The PDK used here is ASAP7 with modified .lib files: the timing, capacitance and power values were changed, while the .lef, .gds and wire RC files are unchanged. All results below are for the modified .lib, and differ from what the original PDK gives.

$ cat src/rtl/rs_stream_encoder.sv
// Streaming systematic Reed-Solomon encoder over GF(2^8), LFSR parity.
// Optional RS_ENC_SHORTEN_EN adds s_last for shortened messages.
module rs_stream_encoder #(
    parameter int          K    = 64,
    parameter int          NPAR = 4,
    parameter int          FCR  = 0,
    parameter logic [8:0]  PRIM = 9'h11D
) (
    input  logic       clk,
    input  logic       rst_n,
    input  logic [7:0] s_data,
    input  logic       s_valid,
    output logic       s_ready,
`ifdef RS_ENC_SHORTEN_EN
    input  logic       s_last,
`endif
    output logic [7:0] m_data,
    output logic       m_valid,
    input  logic       m_ready,
    output logic       m_last
);

    localparam logic [7:0] POLY     = PRIM[7:0];
    localparam logic [7:0] CNT_LAST = 8'(K - 1);
    localparam logic [4:0] PAR_LAST = 5'(NPAR - 1);

    function automatic logic [7:0] gf_mul(input logic [7:0] a, input logic [7:0] b);
        logic [7:0] p;
        logic [7:0] aa;
        p  = 8'h00;
        aa = a;
        for (int i = 0; i < 8; i++) begin
            if (b[i]) p = p ^ aa;
            aa = aa[7] ? ((aa << 1) ^ POLY) : (aa << 1);
        end
        return p;
    endfunction

    // Product of (x + alpha^(FCR+i)); the monic top term is dropped.
    function automatic logic [8*NPAR-1:0] gen_coefs();
        logic [7:0]          c [NPAR+1];
        logic [7:0]          root;
        logic [8*NPAR-1:0]   packed_g;
        root = 8'h01;
        for (int e = 0; e < FCR; e++) root = gf_mul(root, 8'h02);
        for (int j = 0; j <= NPAR; j++) c[j] = 8'h00;
        c[0] = 8'h01;
        for (int i = 0; i < NPAR; i++) begin
            for (int j = NPAR; j > 0; j--) c[j] = c[j-1] ^ gf_mul(c[j], root);
            c[0] = gf_mul(c[0], root);
            root = gf_mul(root, 8'h02);
        end
        packed_g = '0;
        for (int j = 0; j < NPAR; j++) packed_g[8*j +: 8] = c[j];
        return packed_g;
    endfunction

    localparam logic [8*NPAR-1:0] GEN = gen_coefs();

    typedef enum logic {S_MSG, S_PAR} state_t;

    state_t     state, state_nxt;
    logic [7:0] cnt;
    logic [4:0] pcnt;
    logic [7:0] par  [NPAR];
    logic [7:0] prod [NPAR];
    logic [7:0] fb;
    logic       adv;
    logic       accept;
    logic       emit;
    logic       msg_end;
    logic       par_end;

    assign adv     = !m_valid || m_ready;
    assign fb      = s_data ^ par[NPAR-1];
    assign par_end = (pcnt == PAR_LAST);

`ifdef RS_ENC_SHORTEN_EN
    assign msg_end = (cnt == CNT_LAST) || s_last;
`else
    assign msg_end = (cnt == CNT_LAST);
`endif

    // Feedback times each generator coefficient.
    always_comb begin
        for (int j = 0; j < NPAR; j++) prod[j] = gf_mul(fb, GEN[8*j +: 8]);
    end

    // Phase register: message pass-through, then parity drain.
    always_ff @(posedge clk or negedge rst_n) begin
        if (!rst_n) state <= S_MSG;
        else        state <= state_nxt;
    end

    // Next phase, input handshake and accept/emit strobes.
    always_comb begin
        state_nxt = state;
        s_ready   = 1'b0;
        accept    = 1'b0;
        emit      = 1'b0;
        unique case (state)
            S_MSG: begin
                s_ready = adv && rst_n;
                accept  = s_valid && s_ready;
                if (accept && msg_end) state_nxt = S_PAR;
            end
            S_PAR: begin
                emit = adv;
                if (emit && par_end) state_nxt = S_MSG;
            end
            default: state_nxt = S_MSG;
        endcase
    end

    // Output register, counters and parity LFSR.
    always_ff @(posedge clk or negedge rst_n) begin
        if (!rst_n) begin
            cnt     <= 8'd0;
            pcnt    <= 5'd0;
            m_data  <= 8'h00;
            m_valid <= 1'b0;
            m_last  <= 1'b0;
            for (int j = 0; j < NPAR; j++) par[j] <= 8'h00;
        end else if (accept) begin
            m_data  <= s_data;
            m_valid <= 1'b1;
            m_last  <= 1'b0;
            par[0]  <= prod[0];
            for (int j = 1; j < NPAR; j++) par[j] <= par[j-1] ^ prod[j];
            cnt     <= msg_end ? 8'd0 : cnt + 8'd1;
        end else if (emit) begin
            m_data  <= par[NPAR-1];
            m_valid <= 1'b1;
            m_last  <= par_end;
            par[0]  <= 8'h00;
            for (int j = 1; j < NPAR; j++) par[j] <= par[j-1];
            pcnt    <= par_end ? 5'd0 : pcnt + 5'd1;
        end else if (adv) begin
            m_valid <= 1'b0;
            m_last  <= 1'b0;
        end
    end

endmodule

$ cat config.mk
export PLATFORM = asap7
export DESIGN_NAME = rs_stream_encoder
export DESIGN_NICKNAME = d
export VERILOG_FILES = /design/src/rtl/rs_stream_encoder.sv
export SDC_FILE = /design/constraint.sdc
export NUM_CORES = 1
export LEC_CHECK = 0
export BC_NLDM_LIB_FILES = /design/modified/asap7sc7p5t_AO_RVT_FF_nldm_211120.lib /design/modified/asap7sc7p5t_INVBUF_RVT_FF_nldm_220122.lib /design/modified/asap7sc7p5t_OA_RVT_FF_nldm_211120.lib /design/modified/asap7sc7p5t_SIMPLE_RVT_FF_nldm_211120.lib /design/modified/asap7sc7p5t_SEQ_RVT_FF_nldm_220123.lib
export BUFFER_PORTS_ARGS = -buffer_cell BUFx4_ASAP7_75t_R
export CORE_UTILIZATION = 44
export CORNER = BC
export DETAILED_ROUTE_END_ITERATION = 8
export HOLD_SLACK_MARGIN = 5.0
export PLACE_DENSITY = 0.75
export SETUP_SLACK_MARGIN = 5.0
export SYNTH_ARGS = -nofsm -noshare
export SYNTH_HDL_FRONTEND = slang
export SYNTH_SLANG_ARGS = --single-unit
$ cat constraint.sdc
# times in ps, capacitances in fF
create_clock -name clk -period 285 [get_ports clk]
set_clock_uncertainty 5 [all_clocks]
set_input_delay 14.25 -clock clk [delete_from_list [all_inputs] [get_ports clk]]
set_output_delay 14.25 -clock clk [all_outputs]
set_load 2 [all_outputs]
$ cat asap7_excerpts/config.mk
# Some lines of asap7/config.mk
# The design's config.mk overrides what is set with ?=.
export DONT_USE_CELLS          = *x1p*_ASAP7* *xp*_ASAP7*
export DONT_USE_CELLS          += SDF* ICG*
export IO_PLACER_H             ?= M4
export IO_PLACER_V             ?= M5
export PLACE_DENSITY ?= 0.60
export MIN_ROUTING_LAYER       ?= M2
export MIN_CLK_ROUTING_LAYER   ?= M4
export MAX_ROUTING_LAYER       ?= M7
$ cat asap7_excerpts/tech.lef
# Some lines of asap7/lef/asap7_tech_1x_201209.lef
LAYER M1
  TYPE ROUTING ;
  DIRECTION VERTICAL ;
  PITCH 0.036 ;
  WIDTH 0.018 ;
END M1
LAYER M2
  TYPE ROUTING ;
  DIRECTION HORIZONTAL ;
  WIDTH 0.018 ;
  PITCH 0.045 0.036 ;
END M2
LAYER M3
  TYPE ROUTING ;
  DIRECTION VERTICAL ;
  PITCH 0.036 ;
  WIDTH 0.018 ;
END M3
LAYER M4
  TYPE ROUTING ;
  DIRECTION HORIZONTAL ;
  PITCH 0.048 ;
  WIDTH 0.024 ;
END M4
LAYER M5
  TYPE ROUTING ;
  DIRECTION VERTICAL ;
  PITCH 0.048 ;
  WIDTH 0.024 ;
END M5
LAYER M6
  TYPE ROUTING ;
  DIRECTION HORIZONTAL ;
  PITCH 0.064 ;
  WIDTH 0.032 ;
END M6
LAYER M7
  TYPE ROUTING ;
  DIRECTION VERTICAL ;
  PITCH 0.064 ;
  WIDTH 0.032 ;
  TYPE ROUTING ;
  DIRECTION VERTICAL ;
END M7
# Some lines of asap7/lef/asap7sc7p5t_28_R_1x_220121a.lef
SITE asap7sc7p5t
  CLASS CORE ;
  SIZE 0.054 BY 0.270 ;
END asap7sc7p5t
$ cat asap7_excerpts/setRC.tcl
# Some lines of asap7/setRC.tcl
# kohm/um and fF/um, for estimates until the routed wires are extracted.
set_layer_rc -layer M2 -resistance 4.62311E-02 -capacitance 1.84542E-01
set_layer_rc -layer M3 -resistance 3.63251E-02 -capacitance 1.53955E-01
set_layer_rc -layer M4 -resistance 2.03083E-02 -capacitance 1.89434E-01
set_layer_rc -layer M5 -resistance 1.93005E-02 -capacitance 1.71593E-01
set_layer_rc -layer M6 -resistance 1.18619E-02 -capacitance 1.76146E-01
set_layer_rc -layer M7 -resistance 1.25311E-02 -capacitance 1.47030E-01
set_wire_rc -signal -resistance 3.23151E-02 -capacitance 1.73323E-01
set_wire_rc -clock -resistance 5.13971E-02 -capacitance 1.44549E-01
$ cat asap7_excerpts/modified/cells.lib
/* modified .lib (not the original values) */
/* An excerpt, not the whole library; the values are the modified ones that the flow read. It holds,
   for a selection of cell families, the type with the most instances after synthesis of run 1. It
   also covers part of the worst setup path after synthesis of run 1. Delay tables are given for
   some arcs of that path, cut to the rows and columns near its slews and loads. Further tables are
   examples, with their first few index points only. All files have the units and conditions of the
   first. Everything else is left out. */
/* /design/modified/asap7sc7p5t_AO_RVT_FF_nldm_211120.lib (modified) */
library (asap7sc7p5t_AO_RVT_FF_nldm_211120) {
  delay_model : table_lookup;
  capacitive_load_unit (1,ff);
  leakage_power_unit : "1pW";
  time_unit : "1ps";
  voltage_unit : "1V";
  input_threshold_pct_fall : 50;
  input_threshold_pct_rise : 50;
  nom_voltage : 0.77;
  output_threshold_pct_fall : 50;
  output_threshold_pct_rise : 50;
  slew_lower_threshold_pct_fall : 10;
  slew_lower_threshold_pct_rise : 10;
  slew_upper_threshold_pct_fall : 90;
  slew_upper_threshold_pct_rise : 90;
  lu_table_template (delay_template_7x7_x1) {
    variable_1 : input_net_transition;
    variable_2 : total_output_net_capacitance;
  }
  power_lut_template (power_template_7x7_x1) {
    variable_1 : input_transition_time;
    variable_2 : total_output_net_capacitance;
  }
  cell (AO21x1_ASAP7_75t_R) {
    area : 0.08748;
    leakage_power () {
      value : 51.6695;
    }
    pin (Y) {
      direction : output;
      function : "(A1 * A2) + (B)";
      max_capacitance : 46.08;
      timing () {
        related_pin : "A1";
        timing_sense : positive_unate;
        timing_type : combinational;
        cell_rise (delay_template_7x7_x1) {
          index_1 ("5, 10");
          index_2 ("0.72, 1.44");
          values ( \
            "13.0438, 15.4501", \
            "13.9726, 16.3828" \
          );
        }
      }
      internal_power () {
        related_pin : "B";
        when : "(!A1 * !A2)";
        rise_power (power_template_7x7_x1) {
          index_1 ("5, 10");
          index_2 ("0.72, 1.44, 2.88");
          values ( \
            "0.0996504, 0.104338, 0.108404", \
            "0.0948656, 0.0987232, 0.102931" \
          );
        }
      }
    }
    pin (A1) {
      direction : input;
      capacitance : 0.713009;
    }
    pin (A2) {
      direction : input;
      capacitance : 0.729299;
    }
    pin (B) {
      direction : input;
      capacitance : 0.729632;
    }
  }
}
/* /design/modified/asap7sc7p5t_INVBUF_RVT_FF_nldm_220122.lib (modified) */
library (asap7sc7p5t_INVBUF_RVT_FF_nldm_211120) {
  lu_table_template (delay_template_7x7_x1) {
    variable_1 : input_net_transition;
    variable_2 : total_output_net_capacitance;
  }
  cell (BUFx2_ASAP7_75t_R) {
    area : 0.0729;
    leakage_power () {
      value : 60.0152;
    }
    pin (Y) {
      direction : output;
      function : "A";
      max_capacitance : 92.16;
    }
    pin (A) {
      direction : input;
      capacitance : 0.571272;
    }
  }
  cell (BUFx6f_ASAP7_75t_R) {
    area : 0.1458;
    pin (Y) {
      direction : output;
      function : "A";
      max_capacitance : 184.32;
      timing () {
        related_pin : "A";
        timing_sense : positive_unate;
        timing_type : combinational;
        cell_rise (delay_template_7x7_x1) {
          index_1 ("10, 20");
          index_2 ("2.88, 5.76, 11.52");
          values ( \
            "19.8981, 22.5347, 27.0774", \
            "23.853, 26.5202, 31.0825" \
          );
        }
      }
    }
    pin (A) {
      direction : input;
      capacitance : 1.31983;
    }
  }
  cell (INVx1_ASAP7_75t_R) {
    area : 0.04374;
    leakage_power () {
      value : 13.3726;
    }
    pin (Y) {
      direction : output;
      function : "!A";
      max_capacitance : 46.08;
      timing () {
        related_pin : "A";
        timing_sense : negative_unate;
        timing_type : combinational;
        cell_rise (delay_template_7x7_x1) {
          index_1 ("5, 10");
          index_2 ("0.72, 1.44");
          values ( \
            "5.81731, 8.02926", \
            "7.47277, 9.91282" \
          );
        }
      }
    }
    pin (A) {
      direction : input;
      capacitance : 0.560647;
    }
  }
}
/* /design/modified/asap7sc7p5t_OA_RVT_FF_nldm_211120.lib (modified) */
library (asap7sc7p5t_OA_RVT_FF_nldm_211120) {
  lu_table_template (delay_template_7x7_x1) {
    variable_1 : input_net_transition;
    variable_2 : total_output_net_capacitance;
  }
  cell (OAI21x1_ASAP7_75t_R) {
    area : 0.11664;
    leakage_power () {
      value : 60.4392;
    }
    pin (Y) {
      direction : output;
      function : "(!A1 * !A2) + (!B)";
      max_capacitance : 46.08;
      timing () {
        related_pin : "A1";
        timing_sense : negative_unate;
        timing_type : combinational;
        cell_rise (delay_template_7x7_x1) {
          index_1 ("5, 10");
          index_2 ("0.72, 1.44, 2.88");
          values ( \
            "7.70034, 9.63544, 13.3795", \
            "9.22082, 11.1256, 14.881" \
          );
        }
      }
    }
    pin (A1) {
      direction : input;
      capacitance : 1.36313;
    }
    pin (A2) {
      direction : input;
      capacitance : 1.18681;
    }
    pin (B) {
      direction : input;
      capacitance : 1.51678;
    }
  }
}
/* /design/modified/asap7sc7p5t_SIMPLE_RVT_FF_nldm_211120.lib (modified) */
library (asap7sc7p5t_SIMPLE_RVT_FF_nldm_250407) {
  lu_table_template (delay_template_7x7) {
    variable_1 : input_net_transition;
    variable_2 : total_output_net_capacitance;
  }
  power_lut_template (power_template_7x7) {
    variable_1 : input_transition_time;
    variable_2 : total_output_net_capacitance;
  }
  cell (AND2x2_ASAP7_75t_R) {
    area : 0.08748;
    cell_leakage_power : 55.7476;
    leakage_power () {
      value : 55.7476;
    }
    pin (Y) {
      direction : output;
      function : "(A * B)";
      max_capacitance : 92.16;
    }
    pin (A) {
      direction : input;
      capacitance : 0.486353;
    }
    pin (B) {
      direction : input;
      capacitance : 0.496229;
    }
  }
  cell (AND3x1_ASAP7_75t_R) {
    area : 0.08748;
    pin (Y) {
      direction : output;
      function : "(A * B * C)";
      max_capacitance : 46.08;
      timing () {
        related_pin : "C";
        timing_sense : positive_unate;
        timing_type : combinational;
        cell_rise (delay_template_7x7) {
          index_1 ("10, 20");
          index_2 ("0.72, 1.44, 2.88");
          values ( \
            "16.3797, 18.772, 22.8702", \
            "17.4824, 19.8827, 23.9919" \
          );
        }
      }
    }
    pin (A) {
      direction : input;
      capacitance : 0.561857;
    }
    pin (B) {
      direction : input;
      capacitance : 0.526704;
    }
    pin (C) {
      direction : input;
      capacitance : 0.555059;
    }
  }
  cell (NAND2x1_ASAP7_75t_R) {
    area : 0.08748;
    cell_leakage_power : 33.5905;
    leakage_power () {
      value : 33.5905;
    }
    pin (Y) {
      direction : output;
      function : "(!A) + (!B)";
      max_capacitance : 46.08;
    }
    pin (A) {
      direction : input;
      capacitance : 1.24083;
    }
    pin (B) {
      direction : input;
      capacitance : 1.24263;
    }
  }
  cell (NAND2x2_ASAP7_75t_R) {
    area : 0.1458;
    pin (Y) {
      direction : output;
      function : "(!A) + (!B)";
      max_capacitance : 92.16;
      timing () {
        related_pin : "B";
        timing_sense : negative_unate;
        timing_type : combinational;
        cell_fall (delay_template_7x7) {
          index_1 ("10, 20");
          index_2 ("1.44, 2.88, 5.76");
          values ( \
            "10.5191, 13.5917, 18.6313", \
            "12.722, 16.7789, 23.2136" \
          );
        }
      }
    }
    pin (A) {
      direction : input;
      capacitance : 2.41395;
    }
    pin (B) {
      direction : input;
      capacitance : 2.55502;
    }
  }
  cell (NOR2x1_ASAP7_75t_R) {
    area : 0.08748;
    cell_leakage_power : 22.019;
    leakage_power () {
      value : 22.019;
    }
    pin (Y) {
      direction : output;
      function : "(!A * !B)";
      max_capacitance : 46.08;
      timing () {
        related_pin : "A";
        timing_sense : negative_unate;
        timing_type : combinational;
        cell_rise (delay_template_7x7) {
          index_1 ("5, 10, 20");
          index_2 ("0.72, 1.44, 2.88");
          values ( \
            "8.58054, 10.9695, 15.642", \
            "10.1218, 12.587, 17.2829", \
            "12.1074, 15.0466, 20.2645" \
          );
        }
      }
    }
    pin (A) {
      direction : input;
      capacitance : 1.20928;
    }
    pin (B) {
      direction : input;
      capacitance : 1.22565;
    }
  }
  cell (OR3x1_ASAP7_75t_R) {
    area : 0.08748;
    cell_leakage_power : 50.2366;
    leakage_power () {
      value : 50.2366;
    }
    pin (Y) {
      direction : output;
      function : "(A) + (B) + (C)";
      max_capacitance : 46.08;
    }
    pin (A) {
      direction : input;
      capacitance : 0.712528;
    }
    pin (B) {
      direction : input;
      capacitance : 0.668374;
    }
    pin (C) {
      direction : input;
      capacitance : 0.704432;
    }
  }
  cell (OR4x1_ASAP7_75t_R) {
    area : 0.10206;
    pin (Y) {
      direction : output;
      function : "(A) + (B) + (C) + (D)";
      max_capacitance : 46.08;
      timing () {
        related_pin : "D";
        timing_sense : positive_unate;
        timing_type : combinational;
        cell_fall (delay_template_7x7) {
          index_1 ("10, 20, 40");
          index_2 ("0.72, 1.44, 2.88");
          values ( \
            "33.6287, 37.3094, 43.328", \
            "35.5566, 39.2475, 45.2658", \
            "38.5987, 42.3679, 48.473" \
          );
        }
      }
    }
    pin (A) {
      direction : input;
      capacitance : 0.716054;
    }
    pin (B) {
      direction : input;
      capacitance : 0.668873;
    }
    pin (C) {
      direction : input;
      capacitance : 0.667444;
    }
    pin (D) {
      direction : input;
      capacitance : 0.687183;
    }
  }
  cell (TIEHIx1_ASAP7_75t_R) {
    area : 0.04374;
    cell_leakage_power : 0.328641;
    leakage_power () {
      value : 0.328641;
    }
    pin (H) {
      direction : output;
      function : "1";
    }
  }
  cell (XNOR2x2_ASAP7_75t_R) {
    area : 0.16038;
    cell_leakage_power : 123.492;
    leakage_power () {
      value : 123.492;
    }
    pin (Y) {
      direction : output;
      function : "(A * B) + (!A * !B)";
      max_capacitance : 92.16;
      internal_power () {
        related_pin : "B";
        rise_power (power_template_7x7) {
          index_1 ("5, 10");
          index_2 ("1.44, 2.88");
          values ( \
            "0.922507, 0.937066", \
            "0.913694, 0.927382" \
          );
        }
      }
    }
    pin (A) {
      direction : input;
      capacitance : 0.919904;
    }
    pin (B) {
      direction : input;
      capacitance : 0.862189;
    }
  }
  cell (XOR2x2_ASAP7_75t_R) {
    area : 0.16038;
    pin (Y) {
      direction : output;
      function : "(A * !B) + (!A * B)";
      max_capacitance : 92.16;
      timing () {
        related_pin : "B";
        timing_sense : non_unate;
        timing_type : combinational;
        cell_rise (delay_template_7x7) {
          index_1 ("10, 20, 40");
          index_2 ("1.44, 2.88");
          values ( \
            "25.3921, 28.0178", \
            "28.3523, 30.9757", \
            "32.7811, 35.3928" \
          );
        }
      }
    }
    pin (A) {
      direction : input;
      capacitance : 0.846452;
    }
    pin (B) {
      direction : input;
      capacitance : 0.919479;
    }
  }
}
/* /design/modified/asap7sc7p5t_SEQ_RVT_FF_nldm_220123.lib (modified) */
library (asap7sc7p5t_SEQ_RVT_FF_nldm_220123) {
  lu_table_template (delay_template_7x7) {
    variable_1 : input_net_transition;
    variable_2 : total_output_net_capacitance;
  }
  power_lut_template (passive_power_template_7x1) {
    variable_1 : input_transition_time;
  }
  cell (DFFASRHQNx1_ASAP7_75t_R) {
    area : 0.37908;
    leakage_power () {
      value : 112.496;
    }
    pin (QN) {
      direction : output;
      function : "IQN";
      max_capacitance : 46.08;
      timing () {
        related_pin : "CLK";
        timing_sense : non_unate;
        timing_type : rising_edge;
        cell_rise (delay_template_7x7) {
          index_1 ("5, 10");
          index_2 ("1.44, 2.88, 5.76");
          values ( \
            "50.9995, 58.3448, 70.5391", \
            "52.9213, 60.2701, 72.4618" \
          );
        }
      }
    }
    pin (CLK) {
      direction : input;
      capacitance : 0.472963;
      internal_power () {
        when : "(!D * !RESETN * !SETN * !QN)";
        rise_power (passive_power_template_7x1) {
          index_1 ("5, 10, 20");
          values ( \
            "0.25422, 0.250542, 0.246979" \
          );
        }
      }
    }
    pin (D) {
      direction : input;
      capacitance : 0.586023;
    }
    pin (RESETN) {
      direction : input;
      capacitance : 0.754734;
    }
    pin (SETN) {
      direction : input;
      capacitance : 1.09459;
    }
    ff (IQN,IQNN) {
      clear : "!SETN";
      clocked_on : "CLK";
      next_state : "!D";
      preset : "!RESETN";
    }
  }
}
(results with the modified .lib)
======== After elaboration in Yosys (flattened, before gate mapping) ========
Cells that the tools add are included.
word-level totals
  register bits after elaboration ......... 56
  bits of input ports ..................... 12
  output and inout bits ................... 11
  logic and storage cells ................. 67
operators by class
  $add $sub $neg .......................... 2
  equal/unequal tests ..................... 2
  mux-type cells .......................... 23
  bitwise gates (word level) .............. 21
  reductions and logical operators ........ 9
operators by type and width
  operator                                                                count
  8-bit XOR                                                               13
  32-bit 2-to-1 mux                                                       2
  5-bit 2-to-1 mux                                                        7
  8-bit 2-to-1 mux                                                        3
  4-bit inverter                                                          6
  1-bit 2-to-1 mux                                                        10
  8-bit by 1-bit adder with 8-bit output (second input constant)          1
  8-bit by 6-bit equality test with 1-bit output (second input constant)  1
  5-bit by 1-bit adder with 5-bit output (second input constant)          1
  5-bit by 2-bit equality test with 1-bit output (second input constant)  1
  1-bit logical AND                                                       4
  3-bit nonzero test                                                      1
  1-bit inverter                                                          2
  1-bit case mux with 2 select lines                                      1
  2-bit AND reduction                                                     1
  2-bit nonzero test                                                      1
  1-bit zero test                                                         1
  1-bit logical OR                                                        1

======== Longest topological paths before layout ========
Gate-level depths: netlist of run 1.
  depth in word-level cells ............... 16
  gate-level depth with buffers ........... 9
  mapped depth without buffers ............ 8

======== Worst setup path after synthesis of run 1 ========
No wires, ideal clock.
  path type ............................... register to register
  start ................................... reg m_valid
  end ..................................... reg cnt[7]
  setup time .............................. 18.5 ps
  arrival time ............................ 283.3 ps
  setup slack ............................. -21.8 ps
  stages on the path, launching flop included .. 9
  buffers on the path ..................... 1
  clock period less this slack ............ 306.8 ps
  path through ............................ DFFASRHQNx1 OR2x6 AND3x1 BUFx6f NAND2x2 OR4x1 OR3x1 OR3x1 XOR2x2
between the ends
  word-level cells in the longest chain between the ends .. 5
RTL lines
  element                 line  text
  start, declared         18    output logic m_valid,
  start signal, assigned  121   m_valid <= 1'b0;
  start signal, assigned  126   m_valid <= 1'b1;
  start signal, assigned  133   m_valid <= 1'b1;
  1-bit zero test         74    assign adv = !m_valid || m_ready;
  1-bit logical OR        74
  1-bit logical AND       103   s_ready = adv && rst_n;
  1-bit logical AND       104   accept = s_valid && s_ready;
  1-bit 2-to-1 mux        101   unique case (state)
  end signal, assigned    130   cnt <= msg_end ? 8'd0 : cnt + 8'd1;
  end, declared           63    logic [7:0] cnt;
Every way passes these cells.
A chain may end at the register's enable or synchronous reset.

======== Worst setup path after layout of run 1 ========
  start ................................... reg par[6] (netlist name)
  end ..................................... reg par[12] (netlist name)
between the ends
  word-level cells in the longest chain between the ends .. 10
  elaborated cells on any way between the ends .. 11
  those cells by class .................... 4 x mux; 7 x bitwise
RTL lines
  element                     line  text
  start, declared             65    logic [7:0] par [NPAR];
  8-bit XOR (*)               75    assign fb = s_data ^ par[NPAR-1];
  5-bit 2-to-1 mux (*)        34    aa = aa[7] ? ((aa << 1) ^ POLY) : (aa << 1);
  4-bit inverter (no line)    -
  5-bit 2-to-1 mux            34
  4-bit inverter (no line)    -
  5-bit 2-to-1 mux            34
  8-bit XOR (*) (2 in a row)  33    if (b[i]) p = p ^ aa;
  8-bit XOR (*)               129   for (int j = 1; j < NPAR; j++) par[j] <= par[j-1] ^ prod[j];
  32-bit 2-to-1 mux (*)       124   end else if (accept) begin
Every way passes the cells marked *; elsewhere a longest branch is shown, timed or not.

======== Use of the excerpt's cells after synthesis of run 1 ========
cells by type
  library cell                   count  area (um^2)
  DFFASRHQNx1                    56     21.228
  XNOR2x2                        46     7.377
  INVx1                          42     1.837
  AO21x1                         35     3.062
  OAI21x1                        21     2.449
  XOR2x2                         18     2.887
  OR3x1                          16     1.400
  BUFx2                          13     0.948
  NAND2x1                        9      0.787
  AND2x2                         8      0.700
  NOR2x1                         4      0.350
  OR4x1                          3      0.306
  AND3x1                         3      0.262
  BUFx6f                         1      0.146
  NAND2x2                        1      0.146
  TIEHIx1                        1      0.044
  types not in the excerpt (11)  45     5.424
  total                          322    49.353

======== Worst setup path after synthesis of run 1, arc by arc ========
No wires, ideal clock.
launch
  path type ............................... register to register
  clock arrival at the launching flip-flop .. 0.0 ps
arc by arc
  library cell  arc        edges         input slew (ps)  load (fF)  cell delay (ps)
  DFFASRHQNx1   CLK to QN  rise to rise  0.0              2.94       56.7
  OR2x6         A to Y     rise to rise  35.0             5.22       31.0
  AND3x1        C to Y     rise to rise  13.5             1.32       18.8
  BUFx6f        A to Y     rise to rise  11.8             7.56       24.7
  NAND2x2       B to Y     rise to fall  17.2             2.31       14.4
  OR4x1         D to Y     fall to fall  18.2             2.24       42.2
  OR3x1         C to Y     fall to fall  23.2             3.53       40.0
  OR3x1         C to Y     fall to fall  28.6             0.91       30.9
  XOR2x2        B to Y     fall to rise  13.1             0.59       24.7
at the end point
  arrival time ............................ 283.3 ps
  data required time ...................... 261.5 ps
  setup slack ............................. -21.8 ps

(results with the modified .lib)
==> impl_metrics.tcl, run 1 <==
set metrics [dict create \
    status "finished clean" \
    cpPeakStageDelay_ps 66 \
    antenna_left 0 \
    fmax_mhz 3553 \
    grt_usage 0.07400 \
    die_w_um 12.59 \
    grt_max_degree 57 \
    h-tree-depth 2 \
    path_clk_slew_ps 55 \
    final_max_slew_viol_count 0 \
    r2r_end "par[12]" \
    drtPass1Iterations 4 \
    wl_m4_um 82 \
    clkSinkCount 56 \
    first_iter_violations 77 \
    rr_worst_depth 8 \
    drive_gt1_frac 0.4092 \
    worstPathRequired_ps 335 \
    antenna_cells 0 \
    crit_family "XOR/XNOR gates" \
    final.fill_count 513 \
    cp_cell_sequence "XNOR2x2 > XNOR2x2 > XNOR2x2 > XNOR2x2 > XNOR2x2 > XNOR2x2 > AO32x1 > AO21x1" \
    place_congestion 0.5724 \
    setup_viol 0 \
    cp.arrival_ps 331 \
    netlist_area_sq_um 49.35 \
    die_h_um 12.59 \
    clockBufferDepth 2 \
    hold_path_depth 4 \
    tightest_slew_ps 189.2 \
    wirelength_m2_um 342 \
    finalCritPeriodShare 0.9874 \
    drc 0 \
    fin_nets 468 \
    grt_pass1_wl_um 1555 \
    ys_seq_elements 56 \
    ff2ff_setup_slack_ps 4 \
    overflow 0 \
    dp_hpwl_um 652.3 \
    post_dp_cell_area_sq_um 56.99 \
    syn_to_final_growth_pct 25.05 \
    clk_latency_ps 71 \
    multiInputGateArea_sq_um 25.46 \
    worstHoldStart "s_valid" \
    wirelength_um 938 \
    m3WireLength_um 488 \
    routed_via_density 6.400 \
    port-buffer-count 22 \
    coreArea_sq_um 108.0 \
    start_util 0.4568 \
    synth_cell_types 27 \
    yosysWarningCount 1 \
    critPathKind "reg -> reg" \
    start_kind "register" \
    cts_inserted_buffers 5 \
    ioPinCount 23 \
    hold_violations 0 \
    die_area_sq_um 158.5 \
    clockRootBuffer "BUFx2" \
    ys_seq_area_frac 0.4301 \
    hold_path.class "in -> reg" \
    maxCapViolCount 0 \
    final_area_sq_um 61.72 \
    cp_max_fo 4 \
    cp_common_cell "XNOR2x2" \
    syn_inst 322 \
    holdPathEnd "m_data[6]" \
    max-slew-margin-rel 0.4087 \
    worst-path-buf-inv 0 \
    row_count 38 \
    syn_area_per_cell_sq_um 0.1533 \
    cts_tree "done" \
    crit_path_top_delay_cell "DFFASRHQNx1" \
    reg2reg_from "par[6]" \
    rsz0062_at_grt "true" \
    dr_total_vias 3411 \
    grt_pass1_vias 3215 \
    endpoint_kind "register" \
    wire_per_inst_um 1.760 \
    post-route-min-period_ps 281.4 \
    seqCellArea_sq_um 21.23 \
    timing.hold.ws_ps 8.305 \
]
## registers in the layout (all words and copies together) (netlist names)
name,flops
m_valid,1
par,32
cnt,8
m_data,8
state,1
m_last,1
pcnt,5
## cells in the mapped netlist
cell         count  area (sq um)
AO221x1          1        0.1458
BUFx6f           1        0.1458
OAI21x1         21         2.449
NAND2x1          9        0.7873
OA21x2           7        0.7144
XOR2x2          18         2.887
NOR2x1           4        0.3499
OAI22x1          3        0.4374
AND3x1           3        0.2624
AOI21x1          1        0.1166
INVx1           42         1.837
OR3x1           16         1.400
TIEHIx1          1       0.04374
AO21x1          35         3.062
OR2x2            2        0.1750
NAND2x2          1        0.1458
AND2x2           8        0.6998
XNOR2x2         46         7.377
OR2x6            1        0.1750
NAND3x1          1        0.1604
AOI22x1          2        0.2916
AO32x1          17         1.983
OR4x1            3        0.3062
AOI211x1         1        0.1750
OA211x2          9         1.050
DFFASRHQNx1     56         21.23
BUFx2           13        0.9477
## metrics by stage
step,setup WS [ps],util,std cells,TNS [ps]
final,3.584,0.5713,533,0
after global routing,0.1951,0.5713,533,0
after CTS,5.044,0.5634,526,0
after detailed placement,5.342,0.5275,479,0
after global placement,12.44,0.5275,479,0
after floorplan,-21.40,-,377,-50.26
## cell families (layout without fill, tap and decap cells)
logic type	after synthesis	after routing	share of synthesized area
other	1	56	0.0008863
AO/OA/AOI/OAI	97	97	0.2112
AND/OR/NAND/NOR	48	48	0.09040
XOR/XNOR	64	64	0.2080
buffers and inverters	56	136	0.05938
flip-flops	56	56	0.4301
## cell usage in the layout (no fill, tap or decap), types with 3 or more instances in the layout
cell,Yosys,final
AND2x2,8,5
OA21x2,7,7
TIEHIx1,1,56
BUFx4,0,21
INVx1,42,43
XOR2x2,18,18
OA211x2,9,9
AND2x4,0,3
OAI22x1,3,3
BUFx2,13,37
NAND2x1,9,9
OR3x1,16,15
NOR2x1,4,4
BUFx3,0,25
OAI21x1,21,21
OR4x1,3,3
BUFx6f,1,7
AO32x1,17,17
AO21x1,35,35
DFFASRHQNx1,56,56
XNOR2x2,46,46
## timing repair
item	in CTS	in global routing
hold buffers	32	0
pin swaps	8	28
setup endpoints to repair	10	17
resized for setup	3	4
endpoints found under the hold margin	69	0
setup buffers	7	7
## worst max-delay path by stage
stage               startpoint       to  slack, ps  cells after the start
finish                  par[6]  par[12]          4                      8
global route            par[7]  par[13]        0.2                      8
CTS                     par[0]  par[22]          5                      8
detailed placement     m_valid   cnt[7]          5                      7
global placement       m_valid   par[7]         12                      8
floorplan              m_valid   cnt[7]        -21                      8
## layout make-up
cell class | count | share of cell area
clock inverter | 2 | 0.002126
timing repair buffer | 86 | 0.1264
sequential | 56 | 0.3440
tap | 76 | 0.03591
tie | 56 | 0.03969
clock buffer | 6 | 0.009686
multi-input combinational | 209 | 0.4125
inverter | 42 | 0.02977
## metal layers
layer / global-route usage / vias to the layer above / share of wire
M5: 0.02036 / 0 / 0.027
M3: 0.1545 / 190 / 0.52
M6: 0 / 0 / 0
M4: 0.01824 / 26 / 0.087
M7: 0 / - / 0
M2: 0.1677 / 1901 / 0.36
M1: - / 1294 / -
## worst min-delay path, delay by kind of cell
family	cells	cell delay, ps
buffers and inverters	2	51
AO/OA/AOI/OAI	1	17
AND/OR/NAND/NOR	1	22
Power of run 1 is not shown: default switching activity piles up to over one toggle a cycle in this logic, so the estimate is an artifact.
==> run 2: changes to the inputs <==
--- a/config.mk
+++ b/config.mk
@@ -9,6 +9,7 @@
 export BUFFER_PORTS_ARGS = -buffer_cell BUFx4_ASAP7_75t_R
 export CORE_UTILIZATION = 44
 export CORNER = BC
+export CTS_BUF_LIST = BUFx8_ASAP7_75t_R
 export DETAILED_ROUTE_END_ITERATION = 8
 export HOLD_SLACK_MARGIN = 5.0
 export PLACE_DENSITY = 0.75
(results with the modified .lib)
==> run 2 against run 1 <==
Die area did not move. Via count down 1.6%. Critical path depth did not move. Design area is 2.1% lower. Count of clock-buffer cells in the layout decreased by 1. Core utilization fell by 1.2 points. Global-route usage is 0.24 points lower.
==> impl_metrics.tcl, run 2 (synthesized netlist as in run 1, its figures left out) <==
set metrics [dict create \
    port-buffer-count 22 \
    path_clk_slew_ps 24 \
    cp_common_cell "XNOR2x2" \
    grt_use_m4 0.01652 \
    routed_via_density 6.544 \
    cp.arrival_ps 317 \
    start_util 0.4568 \
    critPathKind "reg -> reg" \
    clockRootBuffer "BUFx8" \
    cp_cell_sequence "XNOR2x2 > XNOR2x2 > XNOR2x2 > XNOR2x2 > XNOR2x2 > XOR2x2 > AO32x1 > AO21x1" \
    worst-path-buf-inv 0 \
    endpoint_kind "register" \
    dr_total_vias 3357 \
    largest_reg_flops 32 \
    largest-register "par" \
    grt_usage 0.07160 \
    die_h_um 12.59 \
    syn_to_final_growth_pct 22.36 \
    clkSinkCount 56 \
    setup_slack_ps 8.954 \
    cts_inserted_buffers 5 \
    fin_nets 448 \
    first_iter_violations 65 \
    grt_pass1_vias 3104 \
    crit_family "XOR/XNOR gates" \
    hold_violations 0 \
    coreArea_sq_um 108.0 \
    start_kind "register" \
    die_area_sq_um 158.5 \
    dp_hpwl_um 652.3 \
    status "finished clean" \
    post-place-ws_ps 5.342 \
    tightest_slew_ps 191.2 \
    max-slew-margin-rel 0.4024 \
    fmax_mhz 3623 \
    cts_tree "done" \
    wire_per_inst_um 1.789 \
    ioPinCount 23 \
    overflow 0 \
    drtPass1Iterations 3 \
    rsz0062_at_grt "false" \
    postLayoutCoreUtil 0.5590 \
    wirelength_um 918 \
    final_cell_mix "56 x DFFASRHQNx1, 56 x TIEHIx1, 46 x XNOR2x2" \
    hold_path.class "in -> async" \
    dpl.cell_count 479 \
    grt_max_degree 57 \
    die_w_um 12.59 \
    drc 0 \
    setup_viol 0 \
    cp_max_fo 3 \
    busiest_layer "M2" \
    cpPeakStageDelay_ps 60 \
    antenna_left 0 \
    grt_pass1_wl_um 1501 \
    place_congestion 0.5724 \
    post-route-min-period_ps 276.0 \
    maxCapViolCount 0 \
    clk_latency_ps 61 \
    h-tree-depth 2 \
    antenna_cells 0 \
    clockBufferDepth 2 \
    grtUsagem3 0.1466 \
    crit_path_top_delay_cell "DFFASRHQNx1" \
    row_count 38 \
    m2_usage 0.1662 \
    drive_gt1_frac 0.3822 \
    final_cells 513 \
    final_max_slew_viol_count 0 \
    finalCritPeriodShare 0.9686 \
    reg_top3 "par: 32 flops, cnt: 8 flops, m_data: 8 flops" \
    worstPathRequired_ps 326 \
]
## run 2: stage by stage
step                      setup TNS (ps)  hold slack (ps)  area (sq um)
after floorplan                   -50.26           -12.05         51.98
after global placement                 0            39.54         56.99
after detailed placement               0            39.44         56.99
after CTS                              0            11.62         59.40
after global routing                   0            13.52         60.39
final                                  0            12.74         60.39
## run 2: timing repair
action | CTS | global route
hold buffers | 18 | 0
pin swaps | 0 | 9
hold endpoints to repair | 12 | 0
setup buffers | 0 | 8
setup endpoints to repair | 1 | 10
gates resized for setup | 1 | 4
## run 2: final timing paths
kind                            startpoint        end  slack, ps  cells past startpoint
worst max-delay path                par[1]    par[13]          9                      8
worst min-delay path                 rst_n    par[27]         13                      2
max in group asynchronous            rst_n      state        221                      2
min in group clk                 s_data[4]  m_data[4]         14                      4
worst min register to register      m_last     m_last         43                      1
worst max register to register      par[1]    par[13]          9                      8
## run 2: metal layers
layer	routed length (um)	vias to the layer above
M3	465	192
M6	0	0
M1	-	1254
M2	349	1884
M4	76	27
M5	26	0
M7	0	-
## run 2: layout make-up
cell class | instances | area (sq um)
tie | 56 | 2.449
multi-input combinational | 209 | 25.40
inverter | 42 | 1.837
clock buffer | 5 | 0.8748
sequential | 56 | 21.23
timing repair buffer | 66 | 6.182
tap | 76 | 2.216
clock inverter | 3 | 0.2041
fill | 526 | 47.65
## run 2: worst register-to-register path, stage delays in order (launching register included)
cell	delay, ps
DFFASRHQNx1	60
XNOR2x2	31
XNOR2x2	26
XNOR2x2	28
XNOR2x2	24
XNOR2x2	28
XOR2x2	27
AO32x1	20
AO21x1	13
Power of run 2 is left out for the same reason.
==> run 3: changes to the inputs <==
--- a/config.mk
+++ b/config.mk
@@ -6,7 +6,7 @@
 export NUM_CORES = 1
 export LEC_CHECK = 0
 export BC_NLDM_LIB_FILES = /design/modified/asap7sc7p5t_AO_RVT_FF_nldm_211120.lib /design/modified/asap7sc7p5t_INVBUF_RVT_FF_nldm_220122.lib /design/modified/asap7sc7p5t_OA_RVT_FF_nldm_211120.lib /design/modified/asap7sc7p5t_SIMPLE_RVT_FF_nldm_211120.lib /design/modified/asap7sc7p5t_SEQ_RVT_FF_nldm_220123.lib
-export BUFFER_PORTS_ARGS = -buffer_cell BUFx4_ASAP7_75t_R
+export BUFFER_PORTS_ARGS = -buffer_cell BUFx2_ASAP7_75t_R
 export CORE_UTILIZATION = 44
 export CORNER = BC
 export CTS_BUF_LIST = BUFx8_ASAP7_75t_R
(results with the modified .lib)
==> run 3 against run 2 <==
Global-route usage decreased by 0.077 points. Die area unchanged. Maximum frequency decreased by 0.51%. First-iteration DRC count increased by 46%. Non-clock buffer count decreased by 2. Sequential share of layout area increased by 0.62 points. Count of clock-buffer cells in the layout increased by 1. Critical path depth unchanged. Cell count decreased by 0.39%. Worst hold slack got worse by 5.6 ps. Wire length increased by 0.54%. Critical path type unchanged. Largest cell class unchanged. Highest routed layer unchanged.
==> impl_metrics.tcl, run 3 (synthesized netlist as in run 1, its figures left out) <==
set metrics [dict create \
    rsz0062_at_grt "false" \
    status "finished clean" \
    largest-register "par" \
    cts_inserted_buffers 5 \
    dr_total_vias 3352 \
    die_area_sq_um 158.5 \
    fmax_mhz 3604 \
    row_count 38 \
    dp_hpwl_um 644.7 \
    drive_gt1_frac 0.3770 \
    start_kind "register" \
    reg_top3 "par: 32 flops, cnt: 8 flops, m_data: 8 flops" \
    maxCapViolCount 0 \
    setup_viol 0 \
    worstPathRequired_ps 325 \
    place_congestion 0.5540 \
    final_max_slew_viol_count 0 \
    clockRootBuffer "BUFx8" \
    drc 0 \
    dpl.cell_count 480 \
    tightest_slew_ps 197.3 \
    drtPass1Iterations 3 \
    coreArea_sq_um 108.0 \
    grt_max_degree 57 \
    routed_via_density 6.560 \
    timing.hold.ws_ps 7.151 \
    die_w_um 12.59 \
    start_util 0.4568 \
    largest_reg_flops 32 \
    clkSinkCount 56 \
    grt_pass1_wl_um 1496 \
    first_iter_violations 95 \
    crit_path_top_delay_cell "DFFASRHQNx1" \
    crit_family "XOR/XNOR gates" \
    wirelength_um 923 \
    cp_cell_sequence "XNOR2x2 > XNOR2x2 > XNOR2x2 > XNOR2x2 > XNOR2x2 > XOR2x2 > AO32x1 > AO21x1" \
    wire_per_inst_um 1.806 \
    clk_latency_ps 61 \
    hold_violations 0 \
    grt_usage 0.07083 \
    finalCritPeriodShare 0.9735 \
    grt_pass1_vias 3112 \
    h-tree-depth 2 \
    post_dp_cell_area_sq_um 56.32 \
    ioPinCount 23 \
    postLayoutCoreUtil 0.5493 \
    path_clk_slew_ps 22 \
    worst-path-buf-inv 0 \
    overflow 0 \
    final_cell_mix "56 x DFFASRHQNx1, 56 x TIEHIx1, 46 x XNOR2x2" \
    clockBufferDepth 2 \
    die_h_um 12.59 \
    syn_to_final_growth_pct 20.24 \
    fin_nets 446 \
    ff2ff_setup_slack_ps 8 \
    cpPeakStageDelay_ps 58 \
    cp_max_fo 4 \
    critPathKind "reg -> reg" \
    post-route-min-period_ps 277.5 \
    cts_tree "done" \
    endpoint_kind "register" \
    cp.arrival_ps 318 \
    port-buffer-count 22 \
    cp_common_cell "XNOR2x2" \
    final_cells 511 \
    antenna_cells 0 \
    max-slew-margin-rel 0.3835 \
    antenna_left 0 \
    hold_path.class "in -> reg" \
    final_area_sq_um 59.34 \
]
run 3: changes by cell type in the layout (fill, tap and decap cells not counted), sizes merged:
cell and change:
BUF -1, INV -1
run 3: layer usage:
metal / global-route usage / part of all wire / routed length (um)
M6: 0 / 0 / 0
M2: 0.1565 / 0.39 / 362
M5: 0.01934 / 0.024 / 22
M7: 0 / 0 / 0
M3: 0.1560 / 0.51 / 473
M4: 0.01134 / 0.069 / 64
run 3: final timing paths:
path | start | end | cells after the start
worst max-delay path | par[7] | par[13] | 8
worst min-delay path | s_data[7] | m_data[7] | 4
worst max register to register | par[7] | par[13] | 8
worst min register to register | m_last | m_last | 1
max in group asynchronous | rst_n | par[14] | 2
min in group asynchronous | rst_n | par[19] | 2
run 3: worst reg2reg max path: stages (launching register included):
cell and delay [ps]:
DFFASRHQNx1 58, XNOR2x2 32, XNOR2x2 28, XNOR2x2 29, XNOR2x2 25, XNOR2x2 28
XOR2x2 26, AO32x1 19, AO21x1 13
run 3: area by class of cell:
cell class | instances | area (sq um)
clock buffer | 6 | 1.050
tie | 56 | 2.449
inverter | 42 | 1.837
sequential | 56 | 21.23
tap | 76 | 2.216
fill | 525 | 48.70
multi-input combinational | 209 | 25.22
timing repair buffer | 64 | 5.205
clock inverter | 2 | 0.1312
run 3: repair_timing:
| item | 4_1_cts | 5_1_grt |
|---|---|---|
| hold buffers | 21 | 0 |
| hold endpoints to repair | 14 | 0 |
| gates cloned | 0 | 0 |
| endpoints found under the setup margin | 2 | 6 |
| setup buffers | 0 | 2 |
| pin swaps | 0 | 5 |
| resized for setup | 2 | 2 |
run 3: through the flow:
step / setup TNS [ps] / setup WS [ps]
5_1_grt: 0 / 4.823
2_1_floorplan: -50.26 / -21.40
3_3_place_gp: 0 / 11.70
4_1_cts: 0 / 5.460
3_5_place_dp: 0 / 5.857
6_report: 0 / 7.546
Power of run 3 is left out for the same reason.
